**config.mk**
```make
export PLATFORM = asap7
export DESIGN_NAME = vigna_clint
export DESIGN_NICKNAME = d
export VERILOG_FILES = /design/src/rtl/vigna_clint_pkg.sv /design/src/rtl/vigna_clint_sync.sv /design/src/rtl/vigna_clint.sv
export SDC_FILE = /design/constraint.sdc
export NUM_CORES = 1
export LEC_CHECK = 0
export CORE_MARGIN = 1
export CORE_UTILIZATION = 50
export CORNER = BC
export CTS_CLUSTER_SIZE = 25
export DETAILED_ROUTE_END_ITERATION = 8
export DONT_BUFFER_PORTS = 1
export HOLD_SLACK_MARGIN = 6.0
export PLACE_DENSITY = 0.71
export SETUP_SLACK_MARGIN = 30.0
export SYNTH_ARGS = -nofsm -noshare
export SYNTH_HDL_FRONTEND = slang
export SYNTH_HIERARCHICAL = 1
export SYNTH_MINIMUM_KEEP_SIZE = 0
export SYNTH_SLANG_ARGS = --single-unit
```
**constraint.sdc**
```tcl
# times in ps, capacitances in fF
create_clock -name clk -period 539 [get_ports clk]
set_input_delay 80.85 -clock clk [delete_from_list [all_inputs] [get_ports clk]]
set_output_delay 80.85 -clock clk [all_outputs]
set_load 2 [all_outputs]
```
**src/rtl/vigna_clint_pkg.sv**
```systemverilog
// Shared register map, reset constants and bus helpers for the vigna CLINT.
package vigna_clint_pkg;

  localparam int unsigned XLEN       = 32;
  localparam int unsigned STRB_W     = XLEN / 8;
  localparam int unsigned IDX_W      = 3;
  localparam int unsigned MTIME_W    = 64;
  localparam int unsigned PRESCALE_W = 16;

  // Word indices decoded from bus_addr[4:2]
  localparam logic [IDX_W-1:0] REG_MSIP        = 3'd0;
  localparam logic [IDX_W-1:0] REG_MTIMECMP_LO = 3'd1;
  localparam logic [IDX_W-1:0] REG_MTIMECMP_HI = 3'd2;
  localparam logic [IDX_W-1:0] REG_MTIME_LO    = 3'd3;
  localparam logic [IDX_W-1:0] REG_MTIME_HI    = 3'd4;
  localparam logic [IDX_W-1:0] REG_PRESCALE    = 3'd5;
  localparam logic [IDX_W-1:0] REG_EXT_PEND    = 3'd6;
  localparam logic [IDX_W-1:0] REG_EXT_EN      = 3'd7;

  localparam logic [MTIME_W-1:0] MTIMECMP_RST = 64'hFFFF_FFFF_FFFF_FFFF;
  localparam logic [MTIME_W-1:0] MTIME_RST    = 64'h0;

  typedef enum logic {
    BUS_IDLE,
    BUS_RESP
  } bus_state_e;

  typedef struct packed {
    logic [IDX_W-1:0]  idx;
    logic [XLEN-1:0]   wdata;
    logic [STRB_W-1:0] wstrb;
  } bus_req_t;

  // Replace the bytes of old selected by wstrb with the matching bytes of wdata.
  function automatic logic [XLEN-1:0] apply_wstrb(input logic [XLEN-1:0]   old,
                                                   input logic [XLEN-1:0]   wdata,
                                                   input logic [STRB_W-1:0] wstrb);
    logic [XLEN-1:0] res;
    res = old;
    for (int i = 0; i < int'(STRB_W); i++) begin
      if (wstrb[i]) res[8*i +: 8] = wdata[8*i +: 8];
    end
    return res;
  endfunction

endpackage

```
**src/rtl/vigna_clint_sync.sv**
```systemverilog
// Two-flop synchronizer for an asynchronous line plus a rising-edge detector.
module vigna_clint_sync (
  input  logic clk,
  input  logic resetn,
  input  logic async_in,
  output logic rise_c
);

  logic meta;
  logic sync;
  logic sync_d;

  always_ff @(posedge clk or negedge resetn) begin
    if (!resetn) begin
      meta   <= 1'b0;
      sync   <= 1'b0;
      sync_d <= 1'b0;
    end else begin
      meta   <= async_in;
      sync   <= meta;
      sync_d <= sync;
    end
  end

  assign rise_c = sync & ~sync_d;

endmodule

```
**src/rtl/vigna_clint.sv**
```systemverilog
// Core-local interruptor: prescaled 64-bit mtime/mtimecmp, MSIP and a latched
// external interrupt, behind a simple valid/ready register bus.
module vigna_clint
  import vigna_clint_pkg::*;
#(
  parameter int unsigned PRESCALE_RST = 0
) (
  input  logic              clk,
  input  logic              resetn,
  input  logic              bus_valid,
  output logic              bus_ready,
  input  logic [XLEN-1:0]   bus_addr,
  input  logic [XLEN-1:0]   bus_wdata,
  input  logic [STRB_W-1:0] bus_wstrb,
  output logic [XLEN-1:0]   bus_rdata,
  input  logic              ext_irq_in,
  output logic              timer_irq,
  output logic              soft_irq,
  output logic              ext_irq
);

  bus_state_e             state;
  bus_req_t               req_c;
  logic                   access_c;
  logic                   wr_c;
  logic                   rd_c;
  logic                   tick_c;
  logic                   ext_rise_c;
  logic [XLEN-1:0]        rdata_c;

  logic                   msip;
  logic                   ext_pend;
  logic                   ext_en;
  logic [PRESCALE_W-1:0]  prescale;
  logic [PRESCALE_W-1:0]  presc_cnt;
  logic [MTIME_W-1:0]     mtime;
  logic [MTIME_W-1:0]     mtimecmp;

  logic wr_msip_c;
  logic wr_cmp_lo_c;
  logic wr_cmp_hi_c;
  logic wr_mtime_lo_c;
  logic wr_mtime_hi_c;
  logic wr_prescale_c;
  logic wr_ext_pend_c;
  logic wr_ext_en_c;

  logic unused_addr_bits;
  assign unused_addr_bits = ^{bus_addr[XLEN-1:5], bus_addr[1:0]};

  assign req_c    = '{idx: bus_addr[4:2], wdata: bus_wdata, wstrb: bus_wstrb};
  assign access_c = (state == BUS_IDLE) && bus_valid;
  assign wr_c     = access_c && (req_c.wstrb != STRB_W'(0));
  assign rd_c     = access_c && (req_c.wstrb == STRB_W'(0));

  assign wr_msip_c     = wr_c && (req_c.idx == REG_MSIP);
  assign wr_cmp_lo_c   = wr_c && (req_c.idx == REG_MTIMECMP_LO);
  assign wr_cmp_hi_c   = wr_c && (req_c.idx == REG_MTIMECMP_HI);
  assign wr_mtime_lo_c = wr_c && (req_c.idx == REG_MTIME_LO);
  assign wr_mtime_hi_c = wr_c && (req_c.idx == REG_MTIME_HI);
  assign wr_prescale_c = wr_c && (req_c.idx == REG_PRESCALE);
  assign wr_ext_pend_c = wr_c && (req_c.idx == REG_EXT_PEND);
  assign wr_ext_en_c   = wr_c && (req_c.idx == REG_EXT_EN);

  assign tick_c = (presc_cnt == prescale);

  vigna_clint_sync u_ext_sync (
    .clk      (clk),
    .resetn   (resetn),
    .async_in (ext_irq_in),
    .rise_c   (ext_rise_c)
  );

  // Read mux; unimplemented bits return zero
  always_comb begin
    rdata_c = '0;
    case (req_c.idx)
      REG_MSIP:        rdata_c = {31'd0, msip};
      REG_MTIMECMP_LO: rdata_c = mtimecmp[31:0];
      REG_MTIMECMP_HI: rdata_c = mtimecmp[63:32];
      REG_MTIME_LO:    rdata_c = mtime[31:0];
      REG_MTIME_HI:    rdata_c = mtime[63:32];
      REG_PRESCALE:    rdata_c = {16'd0, prescale};
      REG_EXT_PEND:    rdata_c = {31'd0, ext_pend};
      REG_EXT_EN:      rdata_c = {31'd0, ext_en};
      default:         rdata_c = '0;
    endcase
  end

  // Bus handshake: one access per valid, ready held until valid drops
  always_ff @(posedge clk or negedge resetn) begin
    if (!resetn) begin
      state     <= BUS_IDLE;
      bus_ready <= 1'b0;
      bus_rdata <= '0;
    end else begin
      case (state)
        BUS_IDLE: begin
          if (bus_valid) begin
            state     <= BUS_RESP;
            bus_ready <= 1'b1;
            if (rd_c) bus_rdata <= rdata_c;
          end
        end
        BUS_RESP: begin
          if (!bus_valid) begin
            state     <= BUS_IDLE;
            bus_ready <= 1'b0;
          end
        end
      endcase
    end
  end

  always_ff @(posedge clk or negedge resetn) begin
    if (!resetn) begin
      msip   <= 1'b0;
      ext_en <= 1'b0;
    end else begin
      if (wr_msip_c && req_c.wstrb[0])   msip   <= req_c.wdata[0];
      if (wr_ext_en_c && req_c.wstrb[0]) ext_en <= req_c.wdata[0];
    end
  end

  // A synchronized rising edge beats a simultaneous write-1-to-clear
  always_ff @(posedge clk or negedge resetn) begin
    if (!resetn) begin
      ext_pend <= 1'b0;
    end else if (ext_rise_c) begin
      ext_pend <= 1'b1;
    end else if (wr_ext_pend_c && req_c.wstrb[0] && req_c.wdata[0]) begin
      ext_pend <= 1'b0;
    end
  end

  always_ff @(posedge clk or negedge resetn) begin
    if (!resetn) begin
      prescale <= PRESCALE_W'(PRESCALE_RST);
    end else if (wr_prescale_c) begin
      if (req_c.wstrb[0]) prescale[7:0]  <= req_c.wdata[7:0];
      if (req_c.wstrb[1]) prescale[15:8] <= req_c.wdata[15:8];
    end
  end

  always_ff @(posedge clk or negedge resetn) begin
    if (!resetn) begin
      presc_cnt <= '0;
    end else if (wr_prescale_c || tick_c) begin
      presc_cnt <= '0;
    end else begin
      presc_cnt <= presc_cnt + PRESCALE_W'(1);
    end
  end

  // Software writes to either mtime word suppress that cycle's increment
  always_ff @(posedge clk or negedge resetn) begin
    if (!resetn) begin
      mtime <= MTIME_RST;
    end else if (wr_mtime_lo_c || wr_mtime_hi_c) begin
      if (wr_mtime_lo_c) mtime[31:0]  <= apply_wstrb(mtime[31:0], req_c.wdata, req_c.wstrb);
      if (wr_mtime_hi_c) mtime[63:32] <= apply_wstrb(mtime[63:32], req_c.wdata, req_c.wstrb);
    end else if (tick_c) begin
      mtime <= mtime + MTIME_W'(1);
    end
  end

  always_ff @(posedge clk or negedge resetn) begin
    if (!resetn) begin
      mtimecmp <= MTIMECMP_RST;
    end else begin
      if (wr_cmp_lo_c) mtimecmp[31:0]  <= apply_wstrb(mtimecmp[31:0], req_c.wdata, req_c.wstrb);
      if (wr_cmp_hi_c) mtimecmp[63:32] <= apply_wstrb(mtimecmp[63:32], req_c.wdata, req_c.wstrb);
    end
  end

  always_ff @(posedge clk or negedge resetn) begin
    if (!resetn) begin
      timer_irq <= 1'b0;
      soft_irq  <= 1'b0;
      ext_irq   <= 1'b0;
    end else begin
      timer_irq <= (mtime >= mtimecmp);
      soft_irq  <= msip;
      ext_irq   <= ext_pend & ext_en;
    end
  end

endmodule

```
**asap7_excerpts/config.mk**
```make
# From asap7/config.mk (excerpt)
# The design's config.mk overrides what is set with ?=.
export DONT_USE_CELLS          = *x1p*_ASAP7* *xp*_ASAP7*
export DONT_USE_CELLS          += SDF* ICG*
export IO_PLACER_H             ?= M4
export IO_PLACER_V             ?= M5
export MIN_ROUTING_LAYER       ?= M2
export MIN_CLK_ROUTING_LAYER   ?= M4
export MAX_ROUTING_LAYER       ?= M7
```
**asap7_excerpts/tech.lef**
```lef
# From asap7/lef/asap7_tech_1x_201209.lef (excerpt)
LAYER M1
  TYPE ROUTING ;
  DIRECTION VERTICAL ;
  PITCH 0.036 ;
  WIDTH 0.018 ;
END M1
LAYER M2
  TYPE ROUTING ;
  DIRECTION HORIZONTAL ;
  WIDTH 0.018 ;
  PITCH 0.045 0.036 ;
END M2
LAYER M3
  TYPE ROUTING ;
  DIRECTION VERTICAL ;
  PITCH 0.036 ;
  WIDTH 0.018 ;
END M3
LAYER M4
  TYPE ROUTING ;
  DIRECTION HORIZONTAL ;
  PITCH 0.048 ;
  WIDTH 0.024 ;
END M4
LAYER M5
  TYPE ROUTING ;
  DIRECTION VERTICAL ;
  PITCH 0.048 ;
  WIDTH 0.024 ;
END M5
LAYER M6
  TYPE ROUTING ;
  DIRECTION HORIZONTAL ;
  PITCH 0.064 ;
  WIDTH 0.032 ;
END M6
LAYER M7
  TYPE ROUTING ;
  DIRECTION VERTICAL ;
  PITCH 0.064 ;
  WIDTH 0.032 ;
  TYPE ROUTING ;
  DIRECTION VERTICAL ;
END M7
# From asap7/lef/asap7sc7p5t_28_R_1x_220121a.lef (excerpt)
SITE asap7sc7p5t
  CLASS CORE ;
  SIZE 0.054 BY 0.270 ;
END asap7sc7p5t
```
**asap7_excerpts/setRC.tcl**
```tcl
# From asap7/setRC.tcl (excerpt)
# Resistance in kohm and capacitance in fF, per um of wire. Final timing uses extracted values instead.
set_layer_rc -layer M2 -resistance 4.62311E-02 -capacitance 1.84542E-01
set_layer_rc -layer M3 -resistance 3.63251E-02 -capacitance 1.53955E-01
set_layer_rc -layer M4 -resistance 2.03083E-02 -capacitance 1.89434E-01
set_layer_rc -layer M5 -resistance 1.93005E-02 -capacitance 1.71593E-01
set_layer_rc -layer M6 -resistance 1.18619E-02 -capacitance 1.76146E-01
set_layer_rc -layer M7 -resistance 1.25311E-02 -capacitance 1.47030E-01
set_wire_rc -signal -resistance 3.23151E-02 -capacitance 1.73323E-01
set_wire_rc -clock -resistance 5.13971E-02 -capacitance 1.44549E-01
```
**asap7_excerpts/cells.lib**
```liberty
/* An excerpt, not the whole library; the values are those that the flow read. Cells: for some kinds
   of gate, the type with the most total area after synthesis of run 1. It also covers part of the
   worst setup path after synthesis of run 1. Some of that path's arcs have their delay table, in
   full. All files have the units and conditions of the first. Other cells, attributes and tables
   are omitted. */
/* asap7/lib/NLDM/asap7sc7p5t_AO_RVT_FF_nldm_211120.lib.gz */
library (asap7sc7p5t_AO_RVT_FF_nldm_211120) {
  delay_model : table_lookup;
  capacitive_load_unit (1,ff);
  leakage_power_unit : "1pW";
  time_unit : "1ps";
  voltage_unit : "1V";
  nom_temperature : 0;
  nom_voltage : 0.77;
  operating_conditions (PVT_0P77V_0C) {
    process : 1;
    temperature : 0;
    voltage : 0.77;
  }
  cell (AO21x1_ASAP7_75t_R) {
    area : 0.08748;
    leakage_power () {
      value : 82.0151;
    }
    pin (Y) {
      direction : output;
      function : "(A1 * A2) + (B)";
    }
    pin (A1) {
      direction : input;
      capacitance : 0.620008;
      rise_capacitance : 0.620008;
      fall_capacitance : 0.611597;
    }
    pin (A2) {
      direction : input;
      capacitance : 0.634173;
      rise_capacitance : 0.634173;
      fall_capacitance : 0.634001;
    }
    pin (B) {
      direction : input;
      capacitance : 0.634463;
      rise_capacitance : 0.626818;
      fall_capacitance : 0.634463;
    }
  }
}
/* asap7/lib/NLDM/asap7sc7p5t_INVBUF_RVT_FF_nldm_220122.lib.gz */
library (asap7sc7p5t_INVBUF_RVT_FF_nldm_211120) {
  lu_table_template (delay_template_7x7_x1) {
    variable_1 : input_net_transition;
    variable_2 : total_output_net_capacitance;
  }
  cell (BUFx2_ASAP7_75t_R) {
    area : 0.0729;
    leakage_power () {
      value : 86.9786;
    }
    pin (Y) {
      direction : output;
      function : "A";
      timing () {
        related_pin : "A";
        timing_sense : positive_unate;
        timing_type : combinational;
        cell_rise (delay_template_7x7_x1) {
          index_1 ("5, 10, 20, 40, 80, 160, 320");
          index_2 ("1.44, 2.88, 5.76, 11.52, 23.04, 46.08, 92.16");
          values ( \
            "12.833, 15.1458, 19.2469, 27.0069, 42.2618, 72.6543, 133.354", \
            "14.375, 16.6819, 20.7855, 28.5441, 43.7948, 74.1835, 134.892", \
            "17.1077, 19.4002, 23.4934, 31.2509, 46.5124, 76.8973, 137.61", \
            "20.8177, 23.184, 27.2907, 35.1222, 50.3904, 80.7705, 141.482", \
            "25.6039, 28.1015, 32.3042, 40.0777, 55.4388, 85.8452, 146.558", \
            "31.6728, 34.398, 38.8072, 46.5747, 61.8341, 92.0182, 152.527", \
            "38.4882, 41.6179, 46.4592, 54.3858, 69.8277, 100.137, 160.306" \
          );
        }
      }
    }
    pin (A) {
      direction : input;
      capacitance : 0.577042;
      rise_capacitance : 0.577042;
      fall_capacitance : 0.576706;
    }
  }
  cell (INVx1_ASAP7_75t_R) {
    area : 0.04374;
    pin (Y) {
      direction : output;
      function : "!A";
      timing () {
        related_pin : "A";
        timing_sense : negative_unate;
        timing_type : combinational;
        cell_rise (delay_template_7x7_x1) {
          index_1 ("5, 10, 20, 40, 80, 160, 320");
          index_2 ("0.72, 1.44, 2.88, 5.76, 11.52, 23.04, 46.08");
          values ( \
            "5.14806, 7.10554, 10.9386, 18.4988, 33.611, 63.8098, 124.057", \
            "6.61307, 8.77241, 12.5882, 20.1878, 35.2695, 65.3812, 125.717", \
            "8.68634, 11.5546, 16.0743, 23.6779, 38.7117, 68.7532, 129.057", \
            "11.5826, 15.3862, 21.4407, 30.6086, 45.8807, 76.0423, 136.01", \
            "15.5679, 20.7902, 28.861, 41.2033, 59.6935, 89.9615, 149.886", \
            "21.3729, 28.3053, 39.0587, 55.8996, 80.5968, 117.616, 178.899", \
            "30.1036, 39.2435, 53.6985, 75.924, 109.691, 159.007, 233.942" \
          );
        }
      }
    }
    pin (A) {
      direction : input;
      capacitance : 0.683716;
      rise_capacitance : 0.683678;
      fall_capacitance : 0.683716;
    }
  }
}
/* asap7/lib/NLDM/asap7sc7p5t_OA_RVT_FF_nldm_211120.lib.gz */
library (asap7sc7p5t_OA_RVT_FF_nldm_211120) {
  cell (OA21x2_ASAP7_75t_R) {
    area : 0.10206;
    leakage_power () {
      value : 118.393;
    }
    pin (Y) {
      direction : output;
      function : "(A1 * B) + (A2 * B)";
    }
    pin (A1) {
      direction : input;
      capacitance : 0.618357;
      rise_capacitance : 0.61012;
      fall_capacitance : 0.618357;
    }
    pin (A2) {
      direction : input;
      capacitance : 0.64849;
      rise_capacitance : 0.64849;
      fall_capacitance : 0.648421;
    }
    pin (B) {
      direction : input;
      capacitance : 0.636321;
      rise_capacitance : 0.636321;
      fall_capacitance : 0.629252;
    }
  }
}
/* asap7/lib/NLDM/asap7sc7p5t_SIMPLE_RVT_FF_nldm_211120.lib.gz */
library (asap7sc7p5t_SIMPLE_RVT_FF_nldm_250407) {
  lu_table_template (delay_template_7x7) {
    variable_1 : input_net_transition;
    variable_2 : total_output_net_capacitance;
  }
  cell (OR3x1_ASAP7_75t_R) {
    area : 0.08748;
    pin (Y) {
      direction : output;
      function : "(A) + (B) + (C)";
      timing () {
        related_pin : "C";
        timing_sense : positive_unate;
        timing_type : combinational;
        cell_fall (delay_template_7x7) {
          index_1 ("5, 10, 20, 40, 80, 160, 320");
          index_2 ("0.72, 1.44, 2.88, 5.76, 11.52, 23.04, 46.08");
          values ( \
            "19.7481, 22.3152, 26.5745, 33.9556, 47.627, 74.3527, 127.546", \
            "20.6325, 23.1986, 27.4568, 34.8433, 48.5186, 75.2448, 128.466", \
            "22.3352, 24.8895, 29.1497, 36.5426, 50.231, 76.9363, 130.167", \
            "24.8863, 27.5249, 31.9081, 39.4055, 53.1461, 79.8719, 133.097", \
            "28.8688, 31.6153, 36.1276, 43.787, 57.6517, 84.5071, 137.781", \
            "35.5537, 38.5003, 43.2339, 51.0964, 65.1403, 92.0723, 145.468", \
            "46.9844, 50.262, 55.4162, 63.687, 78.1133, 105.19, 158.615" \
          );
        }
      }
    }
    pin (A) {
      direction : input;
      capacitance : 0.653695;
      rise_capacitance : 0.653695;
      fall_capacitance : 0.652467;
    }
    pin (B) {
      direction : input;
      capacitance : 0.613187;
      rise_capacitance : 0.60146;
      fall_capacitance : 0.613187;
    }
    pin (C) {
      direction : input;
      capacitance : 0.646268;
      rise_capacitance : 0.633163;
      fall_capacitance : 0.646268;
    }
  }
}
/* asap7/lib/NLDM/asap7sc7p5t_SEQ_RVT_FF_nldm_220123.lib */
library (asap7sc7p5t_SEQ_RVT_FF_nldm_220123) {
  cell (DFFASRHQNx1_ASAP7_75t_R) {
    area : 0.37908;
    leakage_power () {
      value : 190.671;
    }
    pin (QN) {
      direction : output;
      function : "IQN";
    }
    pin (CLK) {
      direction : input;
      capacitance : 0.503152;
      rise_capacitance : 0.503152;
      fall_capacitance : 0.502958;
    }
    pin (D) {
      direction : input;
      capacitance : 0.623429;
      rise_capacitance : 0.623429;
      fall_capacitance : 0.620511;
    }
    pin (RESETN) {
      direction : input;
      capacitance : 0.802909;
      rise_capacitance : 0.802909;
      fall_capacitance : 0.800303;
    }
    pin (SETN) {
      direction : input;
      capacitance : 1.16446;
      rise_capacitance : 1.16211;
      fall_capacitance : 1.16446;
    }
    ff (IQN,IQNN) {
      clear : "!SETN";
      clocked_on : "CLK";
      next_state : "!D";
      preset : "!RESETN";
    }
  }
}
```
## Cells and area after synthesis of run 1, for the excerpt's cell types

Instances and area:

| cell type | number | total area (µm²) |
|---|---|---|
| DFFASRHQNx1 | 203 | 76.953 |
| OA21x2 | 123 | 12.553 |
| AO21x1 | 104 | 9.098 |
| BUFx2 | 98 | 7.144 |
| OR3x1 | 78 | 6.823 |
| INVx1 | 148 | 6.474 |
| types not in the excerpt (36) | 631 | 73.206 |
| total | 1385 | 192.252 |

## Cell delays on the worst setup path before layout of run 1

Ideal clock, no wire load.

- Kind: input to register
- Arrival at the input port: 80.8 ps

Arc by arc:

| cell type | pins | edge in and out | input transition (ps) | fanout | load (fF) | cell delay (ps) | output arrival (ps) |
|---|---|---|---|---|---|---|---|
| BUFx2 | A -> Y | fall -> fall | 0.0 | 10 | 6.56 | 18.8 | 99.6 |
| INVx1 | A -> Y | fall -> rise | 19.2 | 5 | 3.17 | 16.5 | 116.2 |
| OR3x1 | C -> Y | rise -> rise | 22.7 | 1 | 0.58 | 14.7 | 130.9 |
| BUFx2 | A -> Y | rise -> rise | 6.5 | 10 | 8.04 | 22.8 | 153.7 |
| AO21x1 | A1 -> Y | rise -> rise | 26.6 | 2 | 1.21 | 16.9 | 170.6 |
| BUFx2 | A -> Y | rise -> rise | 10.9 | 10 | 7.87 | 23.9 | 194.5 |
| NOR2x1 | B -> Y | rise -> fall | 26.2 | 2 | 1.29 | 11.8 | 206.3 |
| OR3x1 | C -> Y | fall -> fall | 13.1 | 1 | 0.58 | 20.7 | 226.9 |
| BUFx2 | A -> Y | fall -> fall | 7.9 | 7 | 6.80 | 21.6 | 248.5 |
| BUFx2 | A -> Y | fall -> fall | 19.8 | 10 | 9.19 | 28.2 | 276.7 |
| OAI21x1 | A1 -> Y | fall -> rise | 25.7 | 1 | 0.64 | 12.3 | 289.0 |
| OA21x2 | B -> Y | rise -> rise | 14.3 | 1 | 0.62 | 16.5 | 305.5 |

- Arrival: 305.5 ps
- Required time: 524.3 ps
- Setup slack: 218.8 ps

==> run metrics, run 1 <==
FMAX=between 2 and 3 GHz; vias per inst=~8.5; pin count of the biggest net entering global routing=slightly below 90; area share of the largest cell type after synthesis=around 40%; M4 wire len=approximately 670 um; CP Class=reg -> reg; yosys warns=33; first-pass GRT wire length=7.47 mm; worst relative slew slack=17.0%; compound-cell area share of the yosys netlist=29.4%; largest family of logic cells by synthesized area=compound AO/OA/AOI/OAI gates; Sw Pwr=around 600 uW; core footprint=between 300 and 400 um2; PD cells=8620 mW/mm2; CTS root buf=BUFx4; Pre-antenna DRT Iters=6; CP max stage cell=OR5x1; CTS tree=built; worst hold path class=in -> reg; Final period util=71.3%; peak supply drop=approximately 0.0026 V; CP startpoint kind=flip-flop; slowest cell delay on critical path=~62 ps; die span in y=around 22 um; RD Place Congestion=between 0.5 and 0.6; sequential-to-total area share from yosys stat=roughly two fifths; post-synth cell types=42; Area Overhead vs Synth=8.37%; H-Tree Depth=1; Syn Std Cell Area=between 150 and 200 um2; Comb pwr share=between 20% and 30%; Slew @ Worst Pin=about 270 ps; setup violators final=0; grt ovf=0; final wirelength=around 5 mm; final worst setup slack=between 150 and 200 ps; # diodes=0; crit-path cells=OR5x1 -> OR4x1 -> OR5x1 -> OR5x1 -> OR4x1 -> AOI21x1 -> OA22x2; Final Critical Period=roughly 380 ps; clock power share=27.7%; Max Buffers Root-to-Sink=3; routed vias=approximately 15000; setup TNS=0 ps; M2 Routed Length=between 1.5 and 2 mm; syn_area_per_cell=0.139 um2; Total GRT Usage=approximately 13%; initial detailed-routing violation count=roughly 400; Pleak=~0.10 uW; switch share=between 30% and 40%; Worst Setup End Kind=flip-flop; most frequent CP cell=OR5x1; DRC=0; Port Buffers=0; most common cell in the netlist=DFFASRHQNx1; vias in the first global route=12700; XOR/XNOR Fraction of Synth Area=under 10%; Seq pwr share=around 44%; run status=finished, final reports clean; I/O Pins=108; CTS buffer count=25; latest clock arrival within the worst-skew pair=around 75 ps; DR top layer=M6; FP Rows=between 70 and 80; # fillers=a little over 2000; Commonest cells post-synth=DFFASRHQNx1 (203), INVx1 (148), OA21x2 (123); Hold Path Depth=2; simple-gate share of the synthesized area=between 10% and 20%; Synth Instances=1385; die area=467 um2; Post CTS Setup Buffer Count=0; Starting Density=50.6%; total power=1800 uW; post-place setup slack=136 ps; post-synthesis register bit count=roughly 200; Synth Flop Type=DFFASRHQNx1; HPWL after DPL=around 3.4 mm; Synth area leaders=DFFASRHQNx1 (40%), OA21x2 (6.5%), AO21x1 (4.7%), BUFx2 (3.7%), OR3x1 (3.5%); Post-synth ARST share=100%; Final Max Slew Viols=0; max_cap viols=0; critical-path maximum fanout=10; CTS Hold Buffers Added=46; Final Hold Fails=0; Worst-path clk slew=~12 ps; M3 Wirelength=2.55 mm; cell accounting for the most synthesized area=DFFASRHQNx1; post-synthesis adder-cell area fraction=less than 1%; routed len/inst=slightly below 3 um; Cell Int Power=roughly 1200 uW; critical path arrival=443 ps; CTS sink count=203; critical path data required time=about 600 ps; DRT antenna net count=0; R2R setup slack=155 ps; reg2reg path depth=7; share of post-route cells with drive strength above 1=25.5%; final net count=around 1600; clk_skew=approximately 5.2 ps; Die W=21.6 um; RSZ-0062 raised after global routing=false
state kept, by name, summed over array words and instances, names as in the netlist:
signal             flops
soft_irq               1
ext_irq                1
msip                   1
prescale              16
ext_en                 1
u_ext_sync/sync_d      1
mtime                 64
presc_cnt             16
bus_rdata             32
u_ext_sync/sync        1
mtimecmp              64
ext_pend               1
bus_ready              1
state                  1
timer_irq              1
u_ext_sync/meta        1
placed cells by master (no fill, tap or decap), types with 2 or more instances in the layout:
cell and count:
DFFASRHQNx1 203, TIEHIx1 203, INVx1 148, OA21x2 123, AO21x1 103, OR3x1 78
NAND2x1 71, BUFx2 66, NOR2x1 58, OR4x1 47, AND3x1 45, AOI21x1 45
AO22x1 45, AOI22x1 31, OR2x2 30, BUFx8 28, XNOR2x2 27, OAI22x1 26
OAI21x1 25, OA22x2 23, AND2x2 21, XOR2x2 20, OA211x2 20, OR5x1 16
OA222x2 16, AO32x1 12, MAJx2 10, AO221x1 9, AND4x1 8, AND5x1 4
BUFx3 4, BUFx4 3, AOI211x1 2, OR4x2 2, NOR3x1 2, INVx3 2
BUFx12 2
worst paths after layout:
kind                                 startpoint               to
min in group asynchronous                resetn         mtime[3]
worst min-delay path                 ext_irq_in  u_ext_sync/meta
worst max-delay path                   mtime[0]        mtime[59]
worst max register to register         mtime[0]        mtime[59]
worst min register to register  u_ext_sync/meta  u_ext_sync/sync
max in group asynchronous                resetn     mtimecmp[11]
logic make-up after synthesis:
logic type,Yosys count
other,2
XOR/XNOR,48
adder cells (fa/ha/maj),10
flip-flops,203
buffers and inverters,253
AND/OR/NAND/NOR,383
AO/OA/AOI/OAI,486
stage by stage:
step	area (um2)	cells	util [%]	hold WS, ps
global route	208	1731	54.8	11.0
finish	208	1731	54.8	16.4
detailed placement	198	1630	52.0	31.5
global placement	198	1630	52.0	31.3
floorplan	201	1586	-	30.8
CTS	207	1719	54.6	6.01
layout make-up:
class	instances	area [um2]	share of cell area (%)
Clock buffer	41	6.15	2.95
Clock inverter	2	0.146	0.0700
Inverter	149	6.56	3.15
Multi-Input combinational cell	927	101	48.4
Sequential cell	203	77.0	36.9
Tap cell	144	4.20	2.02
Tie cell	203	8.88	4.26
Timing Repair Buffer	62	4.68	2.25
critical path, delay by kind of cell (launching register included):
family / cells / cell delay, ps
compound gates: 2 / 30
flops: 1 / 60
simple gates: 5 / 269
power groups by stage:
| stage | clock, uW | combinational [uW] | sequential, uW |
|---|---|---|---|
| 6_report | 498 | 502 | 797 |
| 5_1_grt | 519 | 522 | 804 |
| 4_1_cts | 500 | 496 | 794 |
| 3_5_place_dp | 0 | 475 | 803 |
| 3_3_place_gp | 0 | 469 | 802 |
| 2_1_floorplan | 0 | 473 | 755 |
metal layers:
metal  global-route usage [%]  up-vias
M1                          -     5123
M2                       30.7     8330
M3                       27.0     1164
M4                       3.10      155
M5                       2.56        4
M6                          0        0
M7                          0        -
Note: power is estimated with default switching activity, not from simulation.
==> inputs of run 2 (changes only) <==
- ABC_AREA: default -> 1
- clock period: 539 -> 360 ps (I/O delays scaled with it)
==> run 2 against run 1 <==
Compared with the run above:
- sequential power is 47% higher
- count of clock-buffer cells in the layout is 3 higher
- non-clock buffer count is 36 higher
- setup slack worse by 110 ps
- via count is 7.8% higher
- fmax is 22% higher
- first-iteration DRC count decreased by 7.4%
- register-to-register slack worse by 110 ps
- global-route usage is 1.0 points lower
- die area up 11%
- largest power group is now combinational logic
==> run metrics, run 2 <==
PD cells=13600 mW/mm2 (+58%); final net count=2016 (+23%); Commonest cells post-synth=INVx1 (259), NOR2x1 (234), DFFASRHQNx1 (203); FMAX=3.18 GHz (+22%); register area=77.0 um2 (unchanged); M2 Routed Length=1.86 mm (+5.8%); most common cell in the netlist=INVx1; post-synthesis adder-cell area fraction=1.34% (+0.66 points); die span in y=22.8 um (+5.4%); Final Critical Period=315 ps (-69.4 ps); worst relative slew slack=36.9% (+20 points); switch share=38.2% (+4.9 points); post-synth cell types=38 (-9.5%); M4 wire len=641 um (-4.6%); Cell Int Power=2000 uW (+67%); FP Rows=76 (+5.6%); CTS sink count=203 (unchanged); latest clock arrival within the worst-skew pair=77 ps (about the same); run status=finished, final reports clean; Starting Density=50.7% (+0.094 points); Synth Instances=1697 (+23%); CP startpoint kind=flip-flop; commonest non-fill, non-tap cells in the layout=INVx1 (259), NOR2x1 (233), DFFASRHQNx1 (203), TIEHIx1 (203), NAND2x1 (191); hold path startpoint=bus_wdata[13]; start point of the critical path=mtime[1]; CTS buffer count=26 (+4.0%); I/O Pins=108 (unchanged); Pre-antenna DRT Iters=4 (-2); vias per inst=7.54 (-12%); Post CTS Setup Buffer Count=0 (unchanged); final instance area=238 um2 (+14%); sequential-to-total area share from yosys stat=35.7% (-4.3 points); Multi-input gate area=121 um2 (+20%); cell accounting for the most synthesized area=DFFASRHQNx1; peak supply drop=0.00513 V (+95%); pin count of the biggest net entering global routing=203 (+130%); simple-gate share of the synthesized area=27.6% (+9.3 points); routed len/inst=2.43 um (-18%); Post-synth ARST share=100% (unchanged); setup violators final=0 (unchanged); area share of the largest cell type after synthesis=35.7% (-4.3 points); first-pass GRT wire length=7.83 mm (+4.7%); Final Max Slew Viols=0 (unchanged); Final period util=87.4% (+16 points); max_cap viols=0 (unchanged); clk_skew=7.32 ps (+2.16 ps); XOR/XNOR Fraction of Synth Area=4.76% (+0.75 points); Syn Std Cell Area=216 um2 (+12%); post-place setup slack=34.1 ps (-102 ps); core footprint=426 um2 (+12%); reg2reg path depth=10 (+3); Port Buffers=0 (unchanged); post-synthesis register bit count=203 (unchanged); Total GRT Usage=12.0% (-1.0 points); compound-cell area share of the yosys netlist=22.3% (-7.1 points); largest family of logic cells by synthesized area=simple AND/OR/NAND/NOR gates; Slew @ Worst Pin=202 ps (-63.6 ps); setup TNS=0 ps (unchanged); final wirelength=5.14 mm (about the same); # fillers=2299 (+12%); worst hold path class=in -> reg; die area=518 um2 (+11%); Worst R2R Start=mtime[1]; H-Tree Depth=1 (unchanged); final worst setup slack=45.2 ps (-110 ps); Layout Cells excl Fill=2112 (+22%); routed vias=15900 (+7.8%); syn_area_per_cell=0.127 um2 (-8.4%); Synth Flop Type=DFFASRHQNx1; DRC=0 (unchanged); critical-path maximum fanout=6 (-4); clock power share=25.0% (-2.7 points); Hold WS=11.9 ps (-4.46 ps); Worst-path clk slew=12 ps (about the same); Max Buffers Root-to-Sink=3 (unchanged); Pleak=0.122 uW (+17%); Area Overhead vs Synth=10.4%; Final Hold Fails=0 (unchanged); # diodes=0 (unchanged); HPWL after DPL=3.80 mm (+10%); commonest non-fill, non-tap cell in the layout=INVx1; Die W=22.8 um (+5.4%); vias in the first global route=14300 (+13%); Inst Count DP=1991 (+22%); CP Class=reg -> reg; RSZ-0062 raised after global routing=false; Comb pwr share=38.9% (+11 points); yosys warns=33 (unchanged); Hold Path Depth=5 (+3); crit-path cells=NOR2x1 -> NAND2x1 -> NOR2x1 -> NAND2x1 -> NOR2x1 -> NAND2x1 -> NOR2x1 -> NAND2x1 -> NAND3x1 -> AOI21x1; critical path arrival=372 ps (-71 ps); share of post-route cells with drive strength above 1=18.5% (-6.9 points); DR top layer=M5; CP max stage cell=DFFASRHQNx1; M3 Wirelength=2.51 mm (-1.3%); Sw Pwr=1240 uW (+110%); Synth area leaders=DFFASRHQNx1 (36%), NOR2x1 (9.5%), NAND2x1 (7.7%), AO21x1 (6.3%), INVx1 (5.3%); dpl cell area=225 um2 (+14%); DRT antenna net count=0 (unchanged); Seq pwr share=36.1% (-8.3 points); Regs by FF count=mtime: 64 flops, mtimecmp: 64 flops, bus_rdata: 32 flops; slowest cell delay on critical path=55 ps (-7 ps); grt ovf=0 (unchanged); critical path data required time=417 ps (-180 ps); CTS root buf=BUFx4; CTS tree=built; initial detailed-routing violation count=375 (-7.4%); Worst Setup End Kind=flip-flop; RD Place Congestion=0.628 (+6.3%)
-- run 2: stage by stage --
step                util [%]  total power [uW]
finish                  55.9              3240
global route            55.9              3350
CTS                     55.7              3240
detailed placement      52.8              2390
global placement        52.8              2370
floorplan                  -              2270
-- run 2: kinds of logic (layout without fill, tap and decap cells) --
group	after synthesis	in the layout
AND/OR/NAND/NOR	625	625
AO/OA/AOI/OAI	437	437
buffers and inverters	344	406
flip-flops	203	203
XOR/XNOR	64	64
adder cells (fa/ha/maj)	22	22
other	2	203
-- run 2: area by class of cell --
| type | instances | share of cell area (%) |
|---|---|---|
| tie | 203 | 3.73 |
| clock buffer | 44 | 2.93 |
| multi-input combinational | 1148 | 50.8 |
| tap | 152 | 1.86 |
| inverter | 264 | 4.88 |
| sequential | 203 | 32.3 |
| timing repair buffer | 98 | 3.45 |
-- run 2: metal layers --
| layer | vias up | GRT usage [%] |
|---|---|---|
| M1 | 5806 | - |
| M2 | 8930 | 29.1 |
| M3 | 1076 | 24.6 |
| M4 | 111 | 2.69 |
| M5 | 0 | 2.15 |
| M6 | 0 | 0 |
| M7 | - | 0 |
-- run 2: timing repair --
| action | 4_1_cts | 5_1_grt |
|---|---|---|
| endpoints found under the setup margin | 0 | 2 |
| hold buffers | 73 | 2 |
| hold endpoints to repair | 322 | 2 |
-- run 2: worst paths after layout --
kind | slack [ps] | end
hold reg to reg | 31 | u_ext_sync/sync
setup reg to reg | 45 | mtime[59]
min in group asynchronous | 15 | u_ext_sync/sync
max in group asynchronous | 199 | mtimecmp[44]
hold / removal | 12 | mtime[45]
setup / recovery | 45 | mtime[59]
-- run 2: power groups by stage --
stage | sequential, uW | clock (uW) | combinational [uW]
5_1_grt | 1180 | 848 | 1320
2_1_floorplan | 1100 | 0 | 1170
3_3_place_gp | 1180 | 0 | 1190
4_1_cts | 1170 | 814 | 1260
6_report | 1170 | 811 | 1260
3_5_place_dp | 1180 | 0 | 1210
-- run 2: worst max-delay path, delay by kind of cell, from the launching register on --
family / cells / cell delay, ps
compound gates: 1 / 11
flops: 1 / 55
simple gates: 9 / 225
==> inputs of run 3 (changes only) <==
- PLACE_DENSITY: 0.71 -> 0.73
- clock period: 360 -> 270 ps (I/O delays scaled with it)
==> run 3 against run 2 <==
Compared with the run above:
- design area up 7.8%
- clock power increased by 25%
- sequential power up 29%
- sequential cell count stayed put
- first-iteration DRC count grew 25%
- total power up 37%
- final cell count up 8.4%
- core utilization grew 4.4 points
- critical path type unchanged
==> run metrics, run 3 (synthesized netlist as in run 2, its figures left out) <==
Worst R2R Start=state; start point of the critical path=state; critical path data required time=328 ps (-90 ps); clock power share=22.8% (-2.2 points); CTS root buf=BUFx4; reg2reg path depth=11 (+1); CTS buffer count=25 (-3.8%); crit-path cells=AND2x2 -> INVx2 -> NOR2x2 -> OAI21x1 -> BUFx3 -> OAI21x1 -> BUFx6f -> NAND3x2 -> BUFx6f -> AND2x2 -> AOI21x1; worst relative slew slack=27.6% (-9.3 points); Hold Path Depth=5 (unchanged); critical path arrival=296 ps (-76 ps); Total GRT Usage=12.7% (+0.70 points); clk_skew=5.22 ps (-2.10 ps); Comb pwr share=43.2% (+4.3 points); Slew @ Worst Pin=232 ps (+29.7 ps); Final period util=88.4% (+1.0 points); HPWL after DPL=4.06 mm (+6.8%); setup TNS=0 ps (unchanged); Final Hold Fails=0 (unchanged); post-layout util=60.3% (+4.4 points); M4 wire len=733 um (+14%); Hold Path End=mtimecmp[3]; I/O Pins=108 (unchanged); Worst-path clk slew=12 ps (about the same); dpl cell area=232 um2 (+3.1%); Die W=22.8 um (unchanged); CP startpoint kind=flip-flop; FP Rows=76 (unchanged); Cell Int Power=2720 uW (+36%); run status=finished, final reports clean; worst hold path class=in -> reg; latest clock arrival within the worst-skew pair=74 ps (-2 ps); routed vias=16900 (+6.4%); Pre-antenna DRT Iters=4 (unchanged); H-Tree Depth=1 (unchanged); Layout Cells excl Fill=2290 (+8.4%); Crit path max-delay family=buffers and inverters; die span in y=22.8 um (unchanged); grt ovf=0 (unchanged); CTS tree=built; vias in the first global route=15100 (+5.7%); final wirelength=5.56 mm (+8.3%); DRC=0 (unchanged); Max Buffers Root-to-Sink=3 (unchanged); switch share=38.5% (+0.29 points); PD cells=17300 mW/mm2 (+27%); DRT antenna net count=0 (unchanged); CTS sink count=203 (unchanged); routed len/inst=2.43 um (-0.10%); Final Max Slew Viols=0 (unchanged); M3 Wirelength=2.78 mm (+11%); R2R setup slack=31 ps (-14 ps); Sw Pwr=1700 uW (+38%); CP Class=reg -> reg; Regs by FF count=mtime: 64 flops, mtimecmp: 64 flops, bus_rdata: 32 flops; core footprint=426 um2 (unchanged); # diodes=0 (unchanged); initial detailed-routing violation count=469 (+25%); hold path startpoint=bus_wdata[3]; total power=4430 uW (+37%); vias per inst=7.40 (-1.8%); final net count=2194 (+8.8%); CP max stage cell=DFFASRHQNx1; final instance area=257 um2 (+7.8%); die area=518 um2 (unchanged); share of post-route cells with drive strength above 1=27.6% (+9.1 points); peak supply drop=0.00667 V (+30%); WP buf/inv=4 (+4); slowest cell delay on critical path=46 ps (-8 ps); RSZ-0062 raised after global routing=true; Pleak=0.143 uW (+17%); Final Critical Period=239 ps (-76.0 ps); max_cap viols=0 (unchanged); pin count of the biggest net entering global routing=204 (+0.49%); RD Place Congestion=0.621 (-1.2%); Port Buffers=0 (unchanged); commonest non-fill, non-tap cell in the layout=INVx1; Inst Count DP=2051 (+3.0%); commonest non-fill, non-tap cells in the layout=INVx1 (250), NOR2x1 (209), DFFASRHQNx1 (203), TIEHIx1 (203), NAND2x1 (180); critical-path maximum fanout=7 (+1); Area Overhead vs Synth=19.0%; Reg2Reg Capture Point=mtime[52]; first-pass GRT wire length=8.24 mm (+5.3%); setup violators final=0 (unchanged); Worst Setup End Kind=flip-flop; M2 Routed Length=1.90 mm (+2.2%); Starting Density=50.7% (unchanged); Seq pwr share=34.0% (-2.1 points); FMAX=4.19 GHz (+32%)
run 3: cell types whose count changed in the layout (fill, tap and decap cells not counted), sizes merged:
| cell | change |
|---|---|
| BUF | +176 |
| AND3 | +1 |
| NAND3 | +1 |
run 3: repair_timing:
action	CTS	global route
pin swaps	7	20
setup buffers	23	36
endpoints found under the setup margin	67	85
endpoints found under the hold margin	347	44
hold buffers	125	6
cloned	0	4
run 3: worst max-delay path by stage:
stage,endpoint,slack (ps),cells past startpoint
after floorplan,mtime[26],21,10
after global routing,mtime[52],25,11
after CTS,mtime[0],30,8
after detailed placement,mtime[25],12,10
after global placement,mtime[25],14,10
final,mtime[52],31,11
run 3: power groups by stage:
| stage | Combinational (uW) | Clock (uW) | Sequential [uW] |
|---|---|---|---|
| 3_5_place_dp | 1710 | 0 | 1540 |
| 5_1_grt | 1990 | 1060 | 1520 |
| 4_1_cts | 1830 | 1020 | 1520 |
| 6_report | 1910 | 1010 | 1510 |
| 2_1_floorplan | 1570 | 0 | 1460 |
| 3_3_place_gp | 1690 | 0 | 1540 |
run 3: area by class of cell:
type,instances,area (um2)
timing repair buffer,275,24.0
multi-input combinational,1150,124
fill,2205,169
tap,152,4.43
clock buffer,43,6.44
tie,203,8.88
sequential,203,77.0
inverter,264,11.9
run 3: metrics by stage:
step	setup slack, ps	hold WS, ps
6_report	31.2	12.2
3_3_place_gp	14.1	30.6
3_5_place_dp	12.0	30.6
4_1_cts	30.4	6.30
5_1_grt	24.9	6.88
2_1_floorplan	21.3	14.7
run 3: per-layer routing:
metal	track usage [%]	up-vias	part of all wire, %
M7	0	-	0
M6	0	0	0.072
M5	2.11	4	2.6
M4	2.57	124	13
M3	26.8	1284	50
M2	30.2	9374	34
M1	-	6162	-
run 3: worst register-to-register path: stages, from the launching register on:
cell and delay, ps:
DFFASRHQNx1 46, AND2x2 21, INVx2 9, NOR2x2 9, OAI21x1 19, BUFx3 20, OAI21x1 10, BUFx6f 22
NAND3x2 16, BUFx6f 23, AND2x2 21, AOI21x1 9
